==> src/rtl/l2_reqs_mshr_pkg.sv <==
// Shared L2 MSHR types and constants.
//   STATE_INVALID   : unstable-state encoding for "no transaction"
//   STATE_INV_STALL : state that stalls an invalidating forward
//   STATE_NOSTALL   : state that lets a non-invalidating forward through
//   l2_mshr_entry_t : one request-table entry at the default widths
package l2_reqs_mshr_pkg;

  localparam int L2_TAG_BITS     = 20;
  localparam int L2_SET_BITS     = 8;
  localparam int L2_STATE_BITS   = 4;
  localparam int L2_PAYLOAD_BITS = 64;
  localparam int L2_INV_BITS     = 4;

  localparam int STATE_INVALID   = 0;
  localparam int STATE_INV_STALL = 4;
  localparam int STATE_NOSTALL   = 6;

  typedef struct packed {
    logic                       valid;
    logic [L2_TAG_BITS-1:0]     tag;
    logic [L2_SET_BITS-1:0]     set;
    logic [L2_STATE_BITS-1:0]   state;
    logic [L2_INV_BITS-1:0]     invack_cnt;
    logic [L2_PAYLOAD_BITS-1:0] payload;
  } l2_mshr_entry_t;

endpackage

==> src/rtl/l2_reqs_mshr_age.sv <==
// Age matrix for the MSHR: older[j][k]=1 means entry j was allocated before k.
//   clk, rst          : clock, synchronous active-high reset
//   valid             : current (pre-edge) entry valid mask
//   alloc_en/idx      : entry being allocated this cycle
//   free_en/idx       : entry being released this cycle
//   oldest_valid/idx  : comb, valid entry with no valid entry older than it
module l2_mshr_age_matrix #(
  parameter int N = 4,
  localparam int IDX_W = $clog2(N)
) (
  input  logic             clk,
  input  logic             rst,
  input  logic [N-1:0]     valid,
  input  logic             alloc_en,
  input  logic [IDX_W-1:0] alloc_idx,
  input  logic             free_en,
  input  logic [IDX_W-1:0] free_idx,
  output logic             oldest_valid,
  output logic [IDX_W-1:0] oldest_idx
);

  logic [N-1:0][N-1:0] older;

  // New entry is younger than everything live and older than nothing.
  // A freed row is cleared so a stale entry never shadows a live one;
  // its column is rewritten on its next allocation.
  always_ff @(posedge clk) begin
    if (rst) begin
      older <= '0;
    end else begin
      for (int j = 0; j < N; j++) begin
        for (int k = 0; k < N; k++) begin
          if (alloc_en && alloc_idx == IDX_W'(k))
            older[j][k] <= valid[j] && (j != k);
          if (alloc_en && alloc_idx == IDX_W'(j))
            older[j][k] <= 1'b0;
          if (free_en && free_idx == IDX_W'(j))
            older[j][k] <= 1'b0;
        end
      end
    end
  end

  always_comb begin
    oldest_valid = |valid;
    oldest_idx   = '0;
    for (int i = N-1; i >= 0; i--) begin
      logic has_older;
      has_older = 1'b0;
      for (int j = 0; j < N; j++)
        has_older = has_older | (valid[j] & older[j][i]);
      if (valid[i] && !has_older)
        oldest_idx = IDX_W'(i);
    end
  end

endmodule

==> src/rtl/l2_reqs_mshr.sv <==
// N-entry L2 miss/request buffer between the L2 request FSM and the
// coherence forward/response paths.
//   alloc_*   : allocate lowest free entry (alloc_ready = !full)
//   upd_*     : state/payload update of a live entry
//   inv_*     : per-entry invack counter load/decrement, inv_zero status
//   free_*    : release an entry
//   lkp_*     : registered tag/set lookup with forward-stall decision
//   oldest_*  : comb, earliest-allocated live entry
//   count     : registered occupancy
//   entry_*   : flattened per-entry state/payload
module l2_reqs_mshr
  import l2_reqs_mshr_pkg::*;
#(
  parameter int N_REQS          = 4,
  parameter int TAG_BITS        = L2_TAG_BITS,
  parameter int SET_BITS        = L2_SET_BITS,
  parameter int STATE_BITS      = L2_STATE_BITS,
  parameter int PAYLOAD_BITS    = L2_PAYLOAD_BITS,
  parameter int INV_BITS        = L2_INV_BITS,
  parameter int INV_STALL_STATE = STATE_INV_STALL,
  parameter int NOSTALL_STATE   = STATE_NOSTALL,
  localparam int IDX_W = $clog2(N_REQS),
  localparam int CNT_W = $clog2(N_REQS+1)
) (
  input  logic                           clk,
  input  logic                           rst,
  input  logic                           alloc_valid,
  output logic                           alloc_ready,
  input  logic [TAG_BITS-1:0]            alloc_tag,
  input  logic [SET_BITS-1:0]            alloc_set,
  input  logic [STATE_BITS-1:0]          alloc_state,
  input  logic [PAYLOAD_BITS-1:0]        alloc_payload,
  output logic [IDX_W-1:0]               alloc_idx,
  output logic                           alloc_set_conflict,
  input  logic                           upd_valid,
  input  logic [IDX_W-1:0]               upd_idx,
  input  logic [STATE_BITS-1:0]          upd_state,
  input  logic                           upd_payload_en,
  input  logic [PAYLOAD_BITS-1:0]        upd_payload,
  input  logic                           inv_load,
  input  logic                           inv_dec,
  input  logic [IDX_W-1:0]               inv_idx,
  input  logic [INV_BITS-1:0]            inv_val,
  output logic [N_REQS-1:0]              inv_zero,
  input  logic                           free_valid,
  input  logic [IDX_W-1:0]               free_idx,
  input  logic                           lkp_valid,
  input  logic [TAG_BITS-1:0]            lkp_tag,
  input  logic [SET_BITS-1:0]            lkp_set,
  input  logic                           lkp_is_inv,
  output logic                           lkp_hit,
  output logic [IDX_W-1:0]               lkp_idx,
  output logic                           lkp_stall,
  output logic                           oldest_valid,
  output logic [IDX_W-1:0]               oldest_idx,
  output logic [CNT_W-1:0]               count,
  output logic [N_REQS*STATE_BITS-1:0]   entry_state,
  output logic [N_REQS*PAYLOAD_BITS-1:0] entry_payload
);

  // Same layout as l2_mshr_entry_t, but tracking parameter overrides.
  typedef struct packed {
    logic                    valid;
    logic [TAG_BITS-1:0]     tag;
    logic [SET_BITS-1:0]     set;
    logic [STATE_BITS-1:0]   state;
    logic [INV_BITS-1:0]     invack_cnt;
    logic [PAYLOAD_BITS-1:0] payload;
  } entry_t;

  entry_t ent [N_REQS];

  logic [N_REQS-1:0] vld;
  logic              alloc_fire;
  logic              free_eff;
  logic              hit_c;
  logic [IDX_W-1:0]  hit_idx_c;
  logic [STATE_BITS-1:0] hit_state_c;

  always_comb begin
    for (int i = 0; i < N_REQS; i++) vld[i] = ent[i].valid;
  end

  assign alloc_ready = ~&vld;
  assign alloc_fire  = alloc_valid && alloc_ready;

  // Decisions below all use pre-edge contents, so a same-cycle free never
  // frees up the slot that alloc_idx points at.
  always_comb begin
    alloc_idx          = '0;
    alloc_set_conflict = 1'b0;
    free_eff           = 1'b0;
    inv_zero           = '0;
    entry_state        = '0;
    entry_payload      = '0;
    for (int i = N_REQS-1; i >= 0; i--) begin
      if (!vld[i]) alloc_idx = IDX_W'(i);
      if (vld[i] && ent[i].set == alloc_set) alloc_set_conflict = 1'b1;
      if (vld[i] && free_valid && free_idx == IDX_W'(i)) free_eff = 1'b1;
      inv_zero[i] = vld[i] && (ent[i].invack_cnt == '0);
      entry_state[i*STATE_BITS +: STATE_BITS] =
        vld[i] ? ent[i].state : STATE_BITS'(STATE_INVALID);
      entry_payload[i*PAYLOAD_BITS +: PAYLOAD_BITS] = ent[i].payload;
    end
  end

  // Ascending scan: the highest matching index wins.
  always_comb begin
    hit_c       = 1'b0;
    hit_idx_c   = '0;
    hit_state_c = '0;
    for (int i = 0; i < N_REQS; i++) begin
      if (vld[i] && ent[i].tag == lkp_tag && ent[i].set == lkp_set) begin
        hit_c       = 1'b1;
        hit_idx_c   = IDX_W'(i);
        hit_state_c = ent[i].state;
      end
    end
  end

  always_ff @(posedge clk) begin
    if (rst) begin
      for (int i = 0; i < N_REQS; i++) ent[i] <= '0;
      count     <= '0;
      lkp_hit   <= 1'b0;
      lkp_idx   <= '0;
      lkp_stall <= 1'b0;
    end else begin
      for (int i = 0; i < N_REQS; i++) begin
        if (ent[i].valid) begin
          if (free_valid && free_idx == IDX_W'(i)) begin
            ent[i].valid <= 1'b0;
          end else begin
            if (upd_valid && upd_idx == IDX_W'(i)) begin
              ent[i].state <= upd_state;
              if (upd_payload_en) ent[i].payload <= upd_payload;
            end
            if (inv_idx == IDX_W'(i)) begin
              if (inv_load)
                ent[i].invack_cnt <= inv_val;
              else if (inv_dec && ent[i].invack_cnt != '0)
                ent[i].invack_cnt <= ent[i].invack_cnt - INV_BITS'(1);
            end
          end
        end else if (alloc_fire && alloc_idx == IDX_W'(i)) begin
          ent[i] <= '{valid: 1'b1, tag: alloc_tag, set: alloc_set,
                      state: alloc_state, invack_cnt: '1,
                      payload: alloc_payload};
        end
      end

      case ({alloc_fire, free_eff})
        2'b10:   count <= count + CNT_W'(1);
        2'b01:   count <= count - CNT_W'(1);
        default: count <= count;
      endcase

      if (lkp_valid) begin
        lkp_hit   <= hit_c;
        lkp_idx   <= hit_idx_c;
        lkp_stall <= hit_c && (lkp_is_inv ?
                       (hit_state_c == STATE_BITS'(INV_STALL_STATE)) :
                       (hit_state_c != STATE_BITS'(NOSTALL_STATE)));
      end
    end
  end

  l2_mshr_age_matrix #(.N(N_REQS)) u_age (
    .clk          (clk),
    .rst          (rst),
    .valid        (vld),
    .alloc_en     (alloc_fire),
    .alloc_idx    (alloc_idx),
    .free_en      (free_eff),
    .free_idx     (free_idx),
    .oldest_valid (oldest_valid),
    .oldest_idx   (oldest_idx)
  );

endmodule

==> config.mk <==
export PLATFORM = asap7
export DESIGN_NAME = l2_reqs_mshr
export DESIGN_NICKNAME = d
export VERILOG_FILES = /design/src/rtl/l2_reqs_mshr_pkg.sv /design/src/rtl/l2_reqs_mshr_age.sv /design/src/rtl/l2_reqs_mshr.sv
export SDC_FILE = /design/constraint.sdc
export NUM_CORES = 1
export LEC_CHECK = 0
export BUFFER_PORTS_ARGS = -buffer_cell BUFx2_ASAP7_75t_R
export CAP_MARGIN = 10
export CORE_UTILIZATION = 36
export CORNER = WC
export CTS_BUF_LIST = BUFx8_ASAP7_75t_R
export CTS_CLUSTER_SIZE = 24
export DETAILED_ROUTE_END_ITERATION = 6
export PLACE_DENSITY = 0.7
export SYNTH_ARGS = -nofsm -noshare
export SYNTH_HDL_FRONTEND = slang
export SYNTH_SLANG_ARGS = --single-unit
export TNS_END_PERCENT = 20
==> constraint.sdc <==
# times in ps, capacitances in fF
create_clock -name clk -period 1150 [get_ports clk]
set_input_delay 57.5 -clock clk [delete_from_list [all_inputs] [get_ports clk]]
set_output_delay 57.5 -clock clk [all_outputs]
set_load 10 [all_outputs]
Word-level counts from Yosys, hierarchy flattened
Memories as Yosys holds them, arrays and structs flattened.
Index checks and enable logic that the tools add are counted.
{ "totals": {"wordCells": 382, "mem_count": 1, "latch_bits": 0, "in_bits": 212, "output_inout_bits": 290, "ram_bits": 404, "ff_bits": 19, "rom_bits": 0} }
{ "op_classes": {"add_sub_neg": 6, "n_lt_le_gt_ge": 0, "n_eq_ne": 28, "div_mod_pow": 0, "mux": 197, "reduce_logical": 74, "shifts": 0, "bitwise": 60, "n_mul": 0} }
{ "mem_list": {"columns": ["name", "depth", "width", "read_ports", "rd_ports_with_merged_regs", "write_ports", "line_no", "text"], "rows": [
  ["ent", 4, 101, 4, 0, 4, "l2_reqs_mshr.sv:71", "entry_t ent [N_REQS];"]
]} }
{ "ops": {"columns": ["operator", "n"], "rows": [
  ["two-way mux 64 bit", 8],
  ["two-way mux 1 bit", 146],
  ["two-way mux 28 bit", 4],
  ["two-way mux 4 bit", 28],
  ["== test 20 bit", 4],
  ["== test 8 bit", 8],
  ["logical AND 1 bit", 50],
  ["OR 1 bit", 48],
  ["two-way mux 2 bit", 10],
  ["== test 2 bit (second input constant)", 9],
  ["logical NOT 4 bit", 4],
  ["nonzero test 4 bit", 4],
  ["subtractor 4 x 1 -> 4 bit (second input constant)", 4],
  ["AND 1 bit", 12],
  ["OR reduction 3 bit", 4],
  ["== test 2 x 1 -> 1 bit (second input constant)", 5],
  ["logical NOT 2 bit", 4],
  ["one-hot mux 3 bit (2 select lines)", 1],
  ["logical NOT 1 bit", 5],
  ["== test 4 x 3 -> 1 bit (second input constant)", 1],
  ["!= test 4 x 3 -> 1 bit (second input constant)", 1],
  ["AND reduction 4 bit", 1],
  ["OR reduction 4 bit", 1],
  ["adder 3 x 1 -> 3 bit (second input constant)", 1],
  ["2 further kinds", 2]
]} }

Logic depth before layout (Yosys ltp)
Gate-level depths: netlist (run 1).
An unclocked memory read counts as a cell.
{ "logic_depth": {"ltp_word": 12, "mapped_depth": 11, "depth_no_buf": 10} }

By module
From an unflattened synthesis (run 1), not the netlist that was laid out.
{ "hier_totals": {"cells_unflattened": 2660, "hier_area_um2": 321.124} }
{ "modules_own_cells": {"columns": ["mod", "seq_area_each_um2", "cells_each", "area_per_inst_um2", "instances"], "rows": [
  ["l2_reqs_mshr", 119.848, 2566, 309.854, 1],
  ["l2_mshr_age_matrix", 3.499, 94, 11.270, 1]
]} }

Worst setup path after synthesis (run 1)
OpenSTA, ideal clock, no wires.
{ "synth_timing": {"kind": "reg2reg", "from": "mem ent[0][100] in the netlist's numbering", "to": "reg count[2]", "setup_slack_ps": 577.4, "required_time_ps": 1121.9, "stages_incl_launch_ff": 11, "setup_time_ps": 28.1, "path_buffers": 1, "arrival_time_ps": 544.5, "period_less_slack_ps": 572.6, "path_cell_list": "DFFHQNx1 BUFx2 OR4x1 AND2x2 OR2x2 FAx1 AND3x1 INVx1 AND2x2 XNOR2x2 AND2x2"} }
{ "synth_lines": {"columns": ["element", "line_no", "text"], "rows": [
  ["start: declaration", "l2_reqs_mshr.sv:71", null],
  ["end signal: assignment", "l2_reqs_mshr.sv:153", "2'b10: count <= count + CNT_W'(1);"],
  ["end signal: assignment", "l2_reqs_mshr.sv:154", "2'b01: count <= count - CNT_W'(1);"],
  ["end signal: assignment", "l2_reqs_mshr.sv:155", "default: count <= count;"],
  ["end: declaration", "l2_reqs_mshr.sv:56", "output logic [CNT_W-1:0] count,"]
]} }

==> results of run 1 <==
synthesized netlist by cell type, types with 21 or more instances:
| cell type | n | area (um2) |
|---|---|---|
| NOR2x1 | 82 | 7.17 |
| OR4x1 | 38 | 3.88 |
| OA211x2 | 128 | 14.9 |
| AO222x2 | 253 | 44.3 |
| OAI22x1 | 30 | 4.37 |
| OR3x1 | 30 | 2.62 |
| DFFHQNx1 | 423 | 123 |
| INVx1 | 317 | 13.9 |
| AO21x1 | 49 | 4.29 |
| BUFx2 | 533 | 38.9 |
| XNOR2x2 | 79 | 12.7 |
| AND2x2 | 35 | 3.06 |
| AO22x1 | 29 | 3.81 |
| AO221x1 | 22 | 3.21 |
| NAND2x1 | 151 | 13.2 |
| OR5x1 | 21 | 2.45 |
power by group through the flow:
stage / Sequential [uW] / Clock, uW / Combinational, uW
3_3_place_gp: 388 / 0 / 144
4_1_cts: 377 / 293 / 162
6_report: 377 / 294 / 164
3_5_place_dp: 388 / 0 / 144
5_1_grt: 378 / 306 / 169
2_1_floorplan: 386 / 0 / 122
worst max-delay path: cells and delay by family, from the launching register on:
family | cells | cell delay [ps]
AND/OR/NAND/NOR | 5 | 398
buffers and inverters | 3 | 231
AO/OA/AOI/OAI | 1 | 101
flip-flops | 1 | 73
logic make-up after synthesis:
group | share of synthesized area [%]
buffers and inverters | 17.3
AOI/OAI and AO/OA | 26.5
DFF | 39.1
and+or+nand+nor | 12.3
xor gates and xnor gates | 4.78
adders and majority gates | 0.0646
sequential cells by signal (all words and copies together) (netlist names):
register,cells
ent,404
u_age.older,12
count,3
lkp_idx,2
lkp_hit,1
lkp_stall,1
worst max-delay path by stage:
stage / endpoint / slack [ps] / start / cells after the start
floorplan: count[2] / 577 / ent[0][100] / 10
global placement: ent[2][9] / 367 / ent[2][100] / 8
detailed placement: ent[2][0] / 360 / ent[2][100] / 8
CTS: ent[2][62] / 329 / ent[2][100] / 9
global route: ent[2][62] / 282 / ent[2][100] / 9
finish: ent[2][1] / 297 / ent[2][100] / 9
layout make-up:
type	instances	area share [%]
tap	273	2.19
clock buffer	67	3.22
multi-input combinational	1094	37.9
clock inverter	31	0.633
inverter	317	3.82
sequential	423	33.9
timing repair buffer	914	18.4
per-layer routing:
layer	up-vias	GRT usage (%)
M5	11	3.65
M6	0	0
M4	366	5.93
M2	13700	25.1
M7	-	0
M1	9033	-
M3	2579	21.7
per-stage QoR:
step | power (uW) | cell area, um2 | utilization [%]
final | 835 | 364 | 41.8
after global routing | 853 | 364 | 41.8
after CTS | 832 | 363 | 41.7
after detailed placement | 532 | 322 | 36.9
after global placement | 532 | 322 | 36.9
after floorplan | 508 | 316 | -
==> out/qor.yml, run 1 <==
setup_path:
  cp.arrival_ps: 978
  crit_path_top_delay_cell: "NOR2x1"
  reg2reg_depth: 9
  reg2reg_from: "ent[2][100]"
  cp_cell_sequence: "BUFx2 > OR2x2 > NOR2x1 > AND4x1 > AND2x2 > NOR2x1 > BUFx3 > AO222x2 > BUFx2"
  endpoint_kind: "flop"
  crit_type: "reg -> reg"
  r2r_end: "ent[2][1]"
  start_kind: "flop"
  crit_fanout: 50
  worstPathRequired_ps: 1276
  rrSetupSlack_ps: 297
  max_stage_delay_ps: 134
sta:
  holdWs_ps: 6.52
  drv_slew: 0
  maxSlewHeadroom_pct: 5.47
  setup_viol: 0
  tightest_slew_ps: 302
  clock_skew_ps: 11.7
  final-hold-violation-count: 0
  final.setup.tns_ps: 0
  fin_ws_ps: 297
  fin_crit_ps: 853
  post-route-period-util_pct: 74.1
  max_freq_mhz: 1170
  rsz0062_at_grt: "false"
power_and_ir_drop:
  p_seq_share_pct: 45.2
  switching_power_uw: 238
  switching_share_pct: 28.5
  p_per_area_nw_per_um2: 2290
  irDropWorstVdd_uv: 989
  intPower_uw: 592
  power_frac_comb_pct: 19.7
  leakagePower_uw: 4.76
  clockPowerShare_pct: 35.2
routing:
  wl_m4_um: 1740
  wl_per_cell_um: 3.20
  first_pass_iters: 6
  vias_per_cell: 8.23
  wl_m3_um: 4460
  top_layer: "M6"
  ant_nets: 0
  vias: 25700
  wl_m2_um: 3270
  dr.first_iter.drc_count: 911
  wirelength_um: 9980
  drc: 0
clock_network:
  cts-resized-gates: 0
  htreeDepth: 2
  tritoncts: "built"
  cts-root-buf: "BUFx8"
  clk_latency_ps: 135
  cts-hold-fix-buffers: 378
  cts_buffers: 55
  clk_pin_slew_ps: 23
  clockBufferDepth: 3
  clkSinkCount: 423
  post-cts-setup-buffers: 0
final_layout:
  final_common_cell: "BUFx2"
  layout_common_cells: "903 x BUFx2, 423 x DFFHQNx1, 337 x INVx1"
  area_growth_pct: 15.3
  register_area_um2: 123
  layout-drive-gt1-share_pct: 54.4
  stdcell_count: 3119
  antenna_cells: 0
  nNetsFinal: 3018
  fill_cells: 3878
  multi_input_area_um2: 138
floorplan:
  io_pins: 502
  die_area_um2: 1000
  num_rows: 109
  die_y_um: 31.6
  coreArea_um2: 871
  die_w_um: 31.6
  initial_core_util_pct: 36.3
logic_synthesis:
  async_reset_ff_share_pct: 0
  synthCells: 2382
  synthFlopType: "DFFHQNx1"
  ys_ff_latch: 423
  yosysWarnings: 1
  synth.distinct_cells: 43
  postSynthAreaPerCell_um2: 0.133
  synth-seq-area-share_pct: 39.1
  netlist_area_um2: 316
  syn_nets: 2595
global_route:
  grt_pass1_vias: 22700
  grt_usage_pct: 11.5
  grt_max_degree: 74
  grt_pass1_wl_um: 14100
  global_route.overflow_total: 0
place:
  hpwl_um: 6960
  io_buffers: 501
  dp_cells: 2630
  globalplace.congestion: 0.605
  place_ws_ps: 360
hold_path:
  hold_class: "in -> reg"
  hold_start: "alloc_payload[11]"
  holdPathStages: 3
  hold-path-endpoint: "ent[3][11]"
outcome:
  status: "finished, final reports clean"
flow_run:
  maxCapViolCount: 0
(Power assumes the default switching activity.)
==> inputs of run 2 (changes only) <==
--- a/config.mk
+++ b/config.mk
@@ -12,7 +12,7 @@
 export CTS_BUF_LIST = BUFx8_ASAP7_75t_R
 export CTS_CLUSTER_SIZE = 24
 export DETAILED_ROUTE_END_ITERATION = 6
-export PLACE_DENSITY = 0.7
+export PLACE_DENSITY = 0.72
 export SYNTH_ARGS = -nofsm -noshare
 export SYNTH_HDL_FRONTEND = slang
 export SYNTH_SLANG_ARGS = --single-unit
==> constraint.sdc (replaced) <==
# times in ps, capacitances in fF
create_clock -name clk -period 707 [get_ports clk]
set_input_delay 35.35 -clock clk [delete_from_list [all_inputs] [get_ports clk]]
set_output_delay 35.35 -clock clk [all_outputs]
set_load 10 [all_outputs]
==> out/qor.yml, run 2 (synthesis gave the netlist of run 1 again) <==
setup_path:
  cp_common_cell: "OR4x1"
  max_stage_delay_ps: 134
  rrSetupSlack_ps: 65
  crit_family: "simple AND/OR/NAND/NOR gates"
  cp_cell_sequence: "XNOR2x2 > OR4x1 > OR4x1 > OA33x2 > NAND2x1 > BUFx2"
  crit_fanout: 6
  crit_type: "reg -> out"
  reg2reg_from: "ent[1][100]"
  crit_path_top_delay_cell: "DFFHQNx1"
  cp.arrival_ps: 610
  r2r_end: "ent[1][62]"
  start_kind: "flop"
  critPathBufInv: 1
  endpoint_kind: "primary output"
  worstPathRequired_ps: 672
  reg2reg_depth: 8
hold_path:
  holdPathStages: 4
  hold-path-endpoint: "ent[1][18]"
  hold_start: "upd_payload[18]"
  hold_class: "in -> reg"
clock_network:
  cts_buffers: 53
  clkSinkCount: 423
  htreeDepth: 2
  clk_latency_ps: 132
  cts-resized-gates: 0
  clk_pin_slew_ps: 22
  clockBufferDepth: 3
  tritoncts: "built"
  cts-root-buf: "BUFx8"
final_layout:
  largest-register: "ent"
  stdcell_count: 3232
  register_area_um2: 123
  nNetsFinal: 3141
  final_common_cell: "BUFx2"
  reg_top3: "ent: 404 flops, u_age.older: 12 flops, count: 3 flops"
  antenna_cells: 0
  fill_cells: 3871
  area_growth_pct: 17.8
  largest_reg_flops: 404
  layout-drive-gt1-share_pct: 56.3
  layout_common_cells: "1016 x BUFx2, 423 x DFFHQNx1, 332 x INVx1"
  multi_input_area_um2: 138
routing:
  dr.first_iter.drc_count: 876
  vias_per_cell: 8.17
  drc: 0
  first_pass_iters: 5
  ant_nets: 0
  wl_per_cell_um: 3.16
  wirelength_um: 10200
  vias: 26400
place:
  io_buffers: 501
  hpwl_um: 6990
  globalplace.congestion: 0.628
  dp_cells: 2648
  place_ws_ps: 108
global_route:
  grt_pass1_wl_um: 14500
  use_m3_pct: 22.6
  grt_pass1_vias: 23700
  grt_max_degree: 77
  grt_use_m2_pct: 24.4
  grt_usage_pct: 11.7
  busiest_layer: "M2"
  globalRoutem4Util_pct: 6.84
  global_route.overflow_total: 0
sta:
  setup_viol: 0
  fin_crit_ps: 645
  final.setup.tns_ps: 0
  fin_ws_ps: 61.8
  rsz0062_at_grt: "false"
  drv_slew: 0
  clock_skew_ps: 10.5
  maxSlewHeadroom_pct: 15.0
  holdWs_ps: 8.43
  tightest_slew_ps: 272
  final-hold-violation-count: 0
  max_freq_mhz: 1550
  post-route-period-util_pct: 91.3
floorplan:
  die_w_um: 31.6
  num_rows: 109
  die_y_um: 31.6
  coreArea_um2: 871
  die_area_um2: 1000
  initial_core_util_pct: 36.3
  io_pins: 502
power_and_ir_drop:
  switching_share_pct: 28.8
  leakagePower_uw: 4.91
  power_frac_comb_pct: 20.6
  switching_power_uw: 384
  intPower_uw: 942
  clockPowerShare_pct: 33.3
  irDropWorstVdd_uv: 1360
  p_seq_share_pct: 46.1
  p_per_area_nw_per_um2: 3580
  power_uw: 1330
outcome:
  status: "finished, final reports clean"
flow_run:
  maxCapViolCount: 0
## run 2: metal layers
metal / wire length [um] / vias to the layer above
M4: 1890 / 436
M7: 0 / -
M1: - / 9268
M3: 4630 / 2762
M6: 7 / 0
M2: 3150 / 13900
M5: 523 / 14
## run 2: power groups by stage
stage / clock (uW) / combinational, uW / sequential (uW)
floorplan: 0 / 197 / 627
global placement: 0 / 233 / 632
detailed placement: 0 / 233 / 632
CTS: 440 / 269 / 614
global route: 462 / 281 / 615
finish: 443 / 274 / 614
## run 2: repair_timing
action,4_1_cts,5_1_grt
hold endpoints to repair,409,12
hold buffers,489,9
setup buffers,0,0
## run 2: worst register-to-register path, stage by stage (launching register included)
cell	delay [ps]
DFFHQNx1	123
INVx1	65
OA211x2	62
AND4x1	76
AND2x2	49
NOR2x1	19
BUFx3	88
AO222x2	125
BUFx2	32
## run 2: layout make-up
type | count | share of cell area [%]
clock buffer | 60 | 2.82
multi-input combinational | 1094 | 37.0
inverter | 317 | 3.74
timing repair buffer | 1039 | 20.6
sequential | 423 | 33.1
tap | 273 | 2.14
clock inverter | 26 | 0.525
## run 2: worst max-delay path by stage
stage,cells after the start,start,end
after global placement,7,ent[1][100],ent[1][34]
after floorplan,10,ent[0][100],count[2]
after detailed placement,7,ent[1][100],ent[1][58]
after CTS,6,ent[1][74],alloc_set_conflict
final,6,ent[1][74],alloc_set_conflict
after global routing,6,ent[1][74],alloc_set_conflict
## run 2: through the flow
| stage | area [um2] | utilization [%] |
|---|---|---|
| 2_1_floorplan | 316 | - |
| 3_3_place_gp | 323 | 37.1 |
| 3_5_place_dp | 323 | 37.1 |
| 4_1_cts | 371 | 42.7 |
| 5_1_grt | 372 | 42.7 |
| 6_report | 372 | 42.7 |
==> inputs of run 3 (changes only) <==
--- a/config.mk
+++ b/config.mk
@@ -7,12 +7,12 @@
 export LEC_CHECK = 0
 export BUFFER_PORTS_ARGS = -buffer_cell BUFx2_ASAP7_75t_R
 export CAP_MARGIN = 10
-export CORE_UTILIZATION = 36
+export CORE_UTILIZATION = 32
 export CORNER = WC
 export CTS_BUF_LIST = BUFx8_ASAP7_75t_R
 export CTS_CLUSTER_SIZE = 24
 export DETAILED_ROUTE_END_ITERATION = 6
-export PLACE_DENSITY = 0.72
+export PLACE_DENSITY = 0.67
 export SYNTH_ARGS = -nofsm -noshare
 export SYNTH_HDL_FRONTEND = slang
 export SYNTH_SLANG_ARGS = --single-unit
==> out/qor.yml, run 3 (synthesis gave the netlist of run 1 again) <==
routing:
  wirelength_um: 10800
  wl_m3_um: 4850
  vias_per_cell: 8.00
  ant_nets: 0
  wl_m2_um: 3520
  vias: 27300
  first_pass_iters: 4
  drc: 0
  wl_m4_um: 1890
  wl_per_cell_um: 3.17
  dr.first_iter.drc_count: 800
sta:
  maxSlewHeadroom_pct: 7.40
  final.setup.tns_ps: 0
  fin_crit_ps: 644
  clock_skew_ps: 12.6
  drv_slew: 0
  final-hold-violation-count: 0
  rsz0062_at_grt: "false"
  fin_ws_ps: 63.0
  tightest_slew_ps: 296
  max_freq_mhz: 1550
  post-route-period-util_pct: 91.1
  setup_viol: 0
power_and_ir_drop:
  irDropWorstVdd_uv: 1490
  leakagePower_uw: 5.21
  power_uw: 1380
  p_per_area_nw_per_um2: 3590
global_route:
  grt_use_m2_pct: 23.1
  busiest_layer: "M2"
  global_route.overflow_total: 0
  globalRoutem4Util_pct: 6.47
  use_m3_pct: 20.9
  grt_usage_pct: 11.0
  grt_pass1_wl_um: 15000
  grt_pass1_vias: 23800
  grt_max_degree: 125
clock_network:
  clkSinkCount: 423
  cts-hold-fix-buffers: 554
  post-cts-setup-buffers: 0
  cts-resized-gates: 0
  clockBufferDepth: 3
  cts-root-buf: "BUFx8"
  htreeDepth: 2
  cts_buffers: 54
  tritoncts: "built"
  clk_latency_ps: 134
  clk_pin_slew_ps: 22
final_layout:
  layout-drive-gt1-share_pct: 58.7
  layout_common_cells: "1167 x BUFx2, 423 x DFFHQNx1, 328 x INVx1"
  nNetsFinal: 3296
  area_growth_pct: 22.2
  largest_reg_flops: 404
  largest-register: "ent"
  reg_top3: "ent: 404 flops, u_age.older: 12 flops, count: 3 flops"
  final_common_cell: "BUFx2"
  antenna_cells: 0
  fin_util_pct: 39.3
floorplan:
  coreArea_um2: 983
  num_rows: 116
  die_y_um: 33.4
  die_area_um2: 1120
  initial_core_util_pct: 32.1
  io_pins: 502
  die_w_um: 33.4
setup_path:
  crit_family: "simple AND/OR/NAND/NOR gates"
  worst-path-stages: 10
  worstPathRequired_ps: 814
  crit_fanout: 6
  reg2reg_from: "ent[3][76]"
  endpoint_kind: "flop"
  rrSetupSlack_ps: 63
  cp_cell_sequence: "AO22x1 > OR5x1 > OR5x1 > OR4x1 > OA21x2 > AO221x1 > AO221x1 > BUFx2 > AOI21x1 > BUFx2"
  max_stage_delay_ps: 116
  crit_path_start: "ent[3][76]"
  start_kind: "flop"
  cp.arrival_ps: 751
  crit_path_top_delay_cell: "DFFHQNx1"
  crit_end: "lkp_stall"
  r2r_end: "lkp_stall"
  critPathBufInv: 2
  crit_type: "reg -> reg"
  reg2reg_depth: 10
outcome:
  status: "finished, final reports clean"
place:
  place_ws_ps: 125
  io_buffers: 501
  hpwl_um: 7210
  globalplace.congestion: 0.632
hold_path:
  hold_class: "in -> reg"
flow_run:
  maxCapViolCount: 0
## run 3: per-layer routing
metal	vias up	part of all wire [%]
M5	14	5.0
M7	-	0.074
M2	14400	33
M3	2853	45
M6	6	0.028
M4	413	17
M1	9587	-
## run 3: power by group
| group | leakage (uW) | switching (uW) | internal (uW) | total [uW] |
|---|---|---|---|---|
| registers | 1.10 | 18.7 | 594 | 613 |
| clock network | 0.252 | 216 | 269 | 486 |
| logic | 3.86 | 159 | 123 | 285 |
| total | 5.21 | 394 | 985 | 1380 |
## run 3: final cells by class
cell class	instances	area, um2
inverter	317	13.9
clock buffer	70	12.2
timing repair buffer	1193	88.2
tap	291	8.49
sequential	423	123
clock inverter	25	1.75
fill	4345	597
multi-input combinational	1094	138
## run 3: worst min path at each step
stage | from | endpoint | slack [ps] | depth (start not counted)
2_1_floorplan | inv_val[1] | ent[3][65] | 47 | 2
3_3_place_gp | u_age.older[6] | u_age.older[6] | 79 | 1
3_5_place_dp | u_age.older[6] | u_age.older[6] | 79 | 1
4_1_cts | upd_payload[23] | ent[1][23] | -52 | 2
5_1_grt | alloc_payload[29] | ent[1][29] | 0.3 | 4
6_report | upd_valid | ent[1][69] | 9 | 3
## run 3: per-stage QoR
stage	instances	hold WS, ps	instance area [um2]
detailed placement	2670	79.1	325
global placement	2670	78.5	325
global route	3413	0.255	386
CTS	3319	-51.9	379
floorplan	2382	47.0	316
finish	3413	8.78	386
## run 3: worst register-to-register path, stage delays in order, from the launching register on
cell and delay (ps):
DFFHQNx1 116, AO22x1 55, OR5x1 71, OR5x1 84
OR4x1 80, OA21x2 41, AO221x1 47, AO221x1 47
BUFx2 31, AOI21x1 16, BUFx2 33
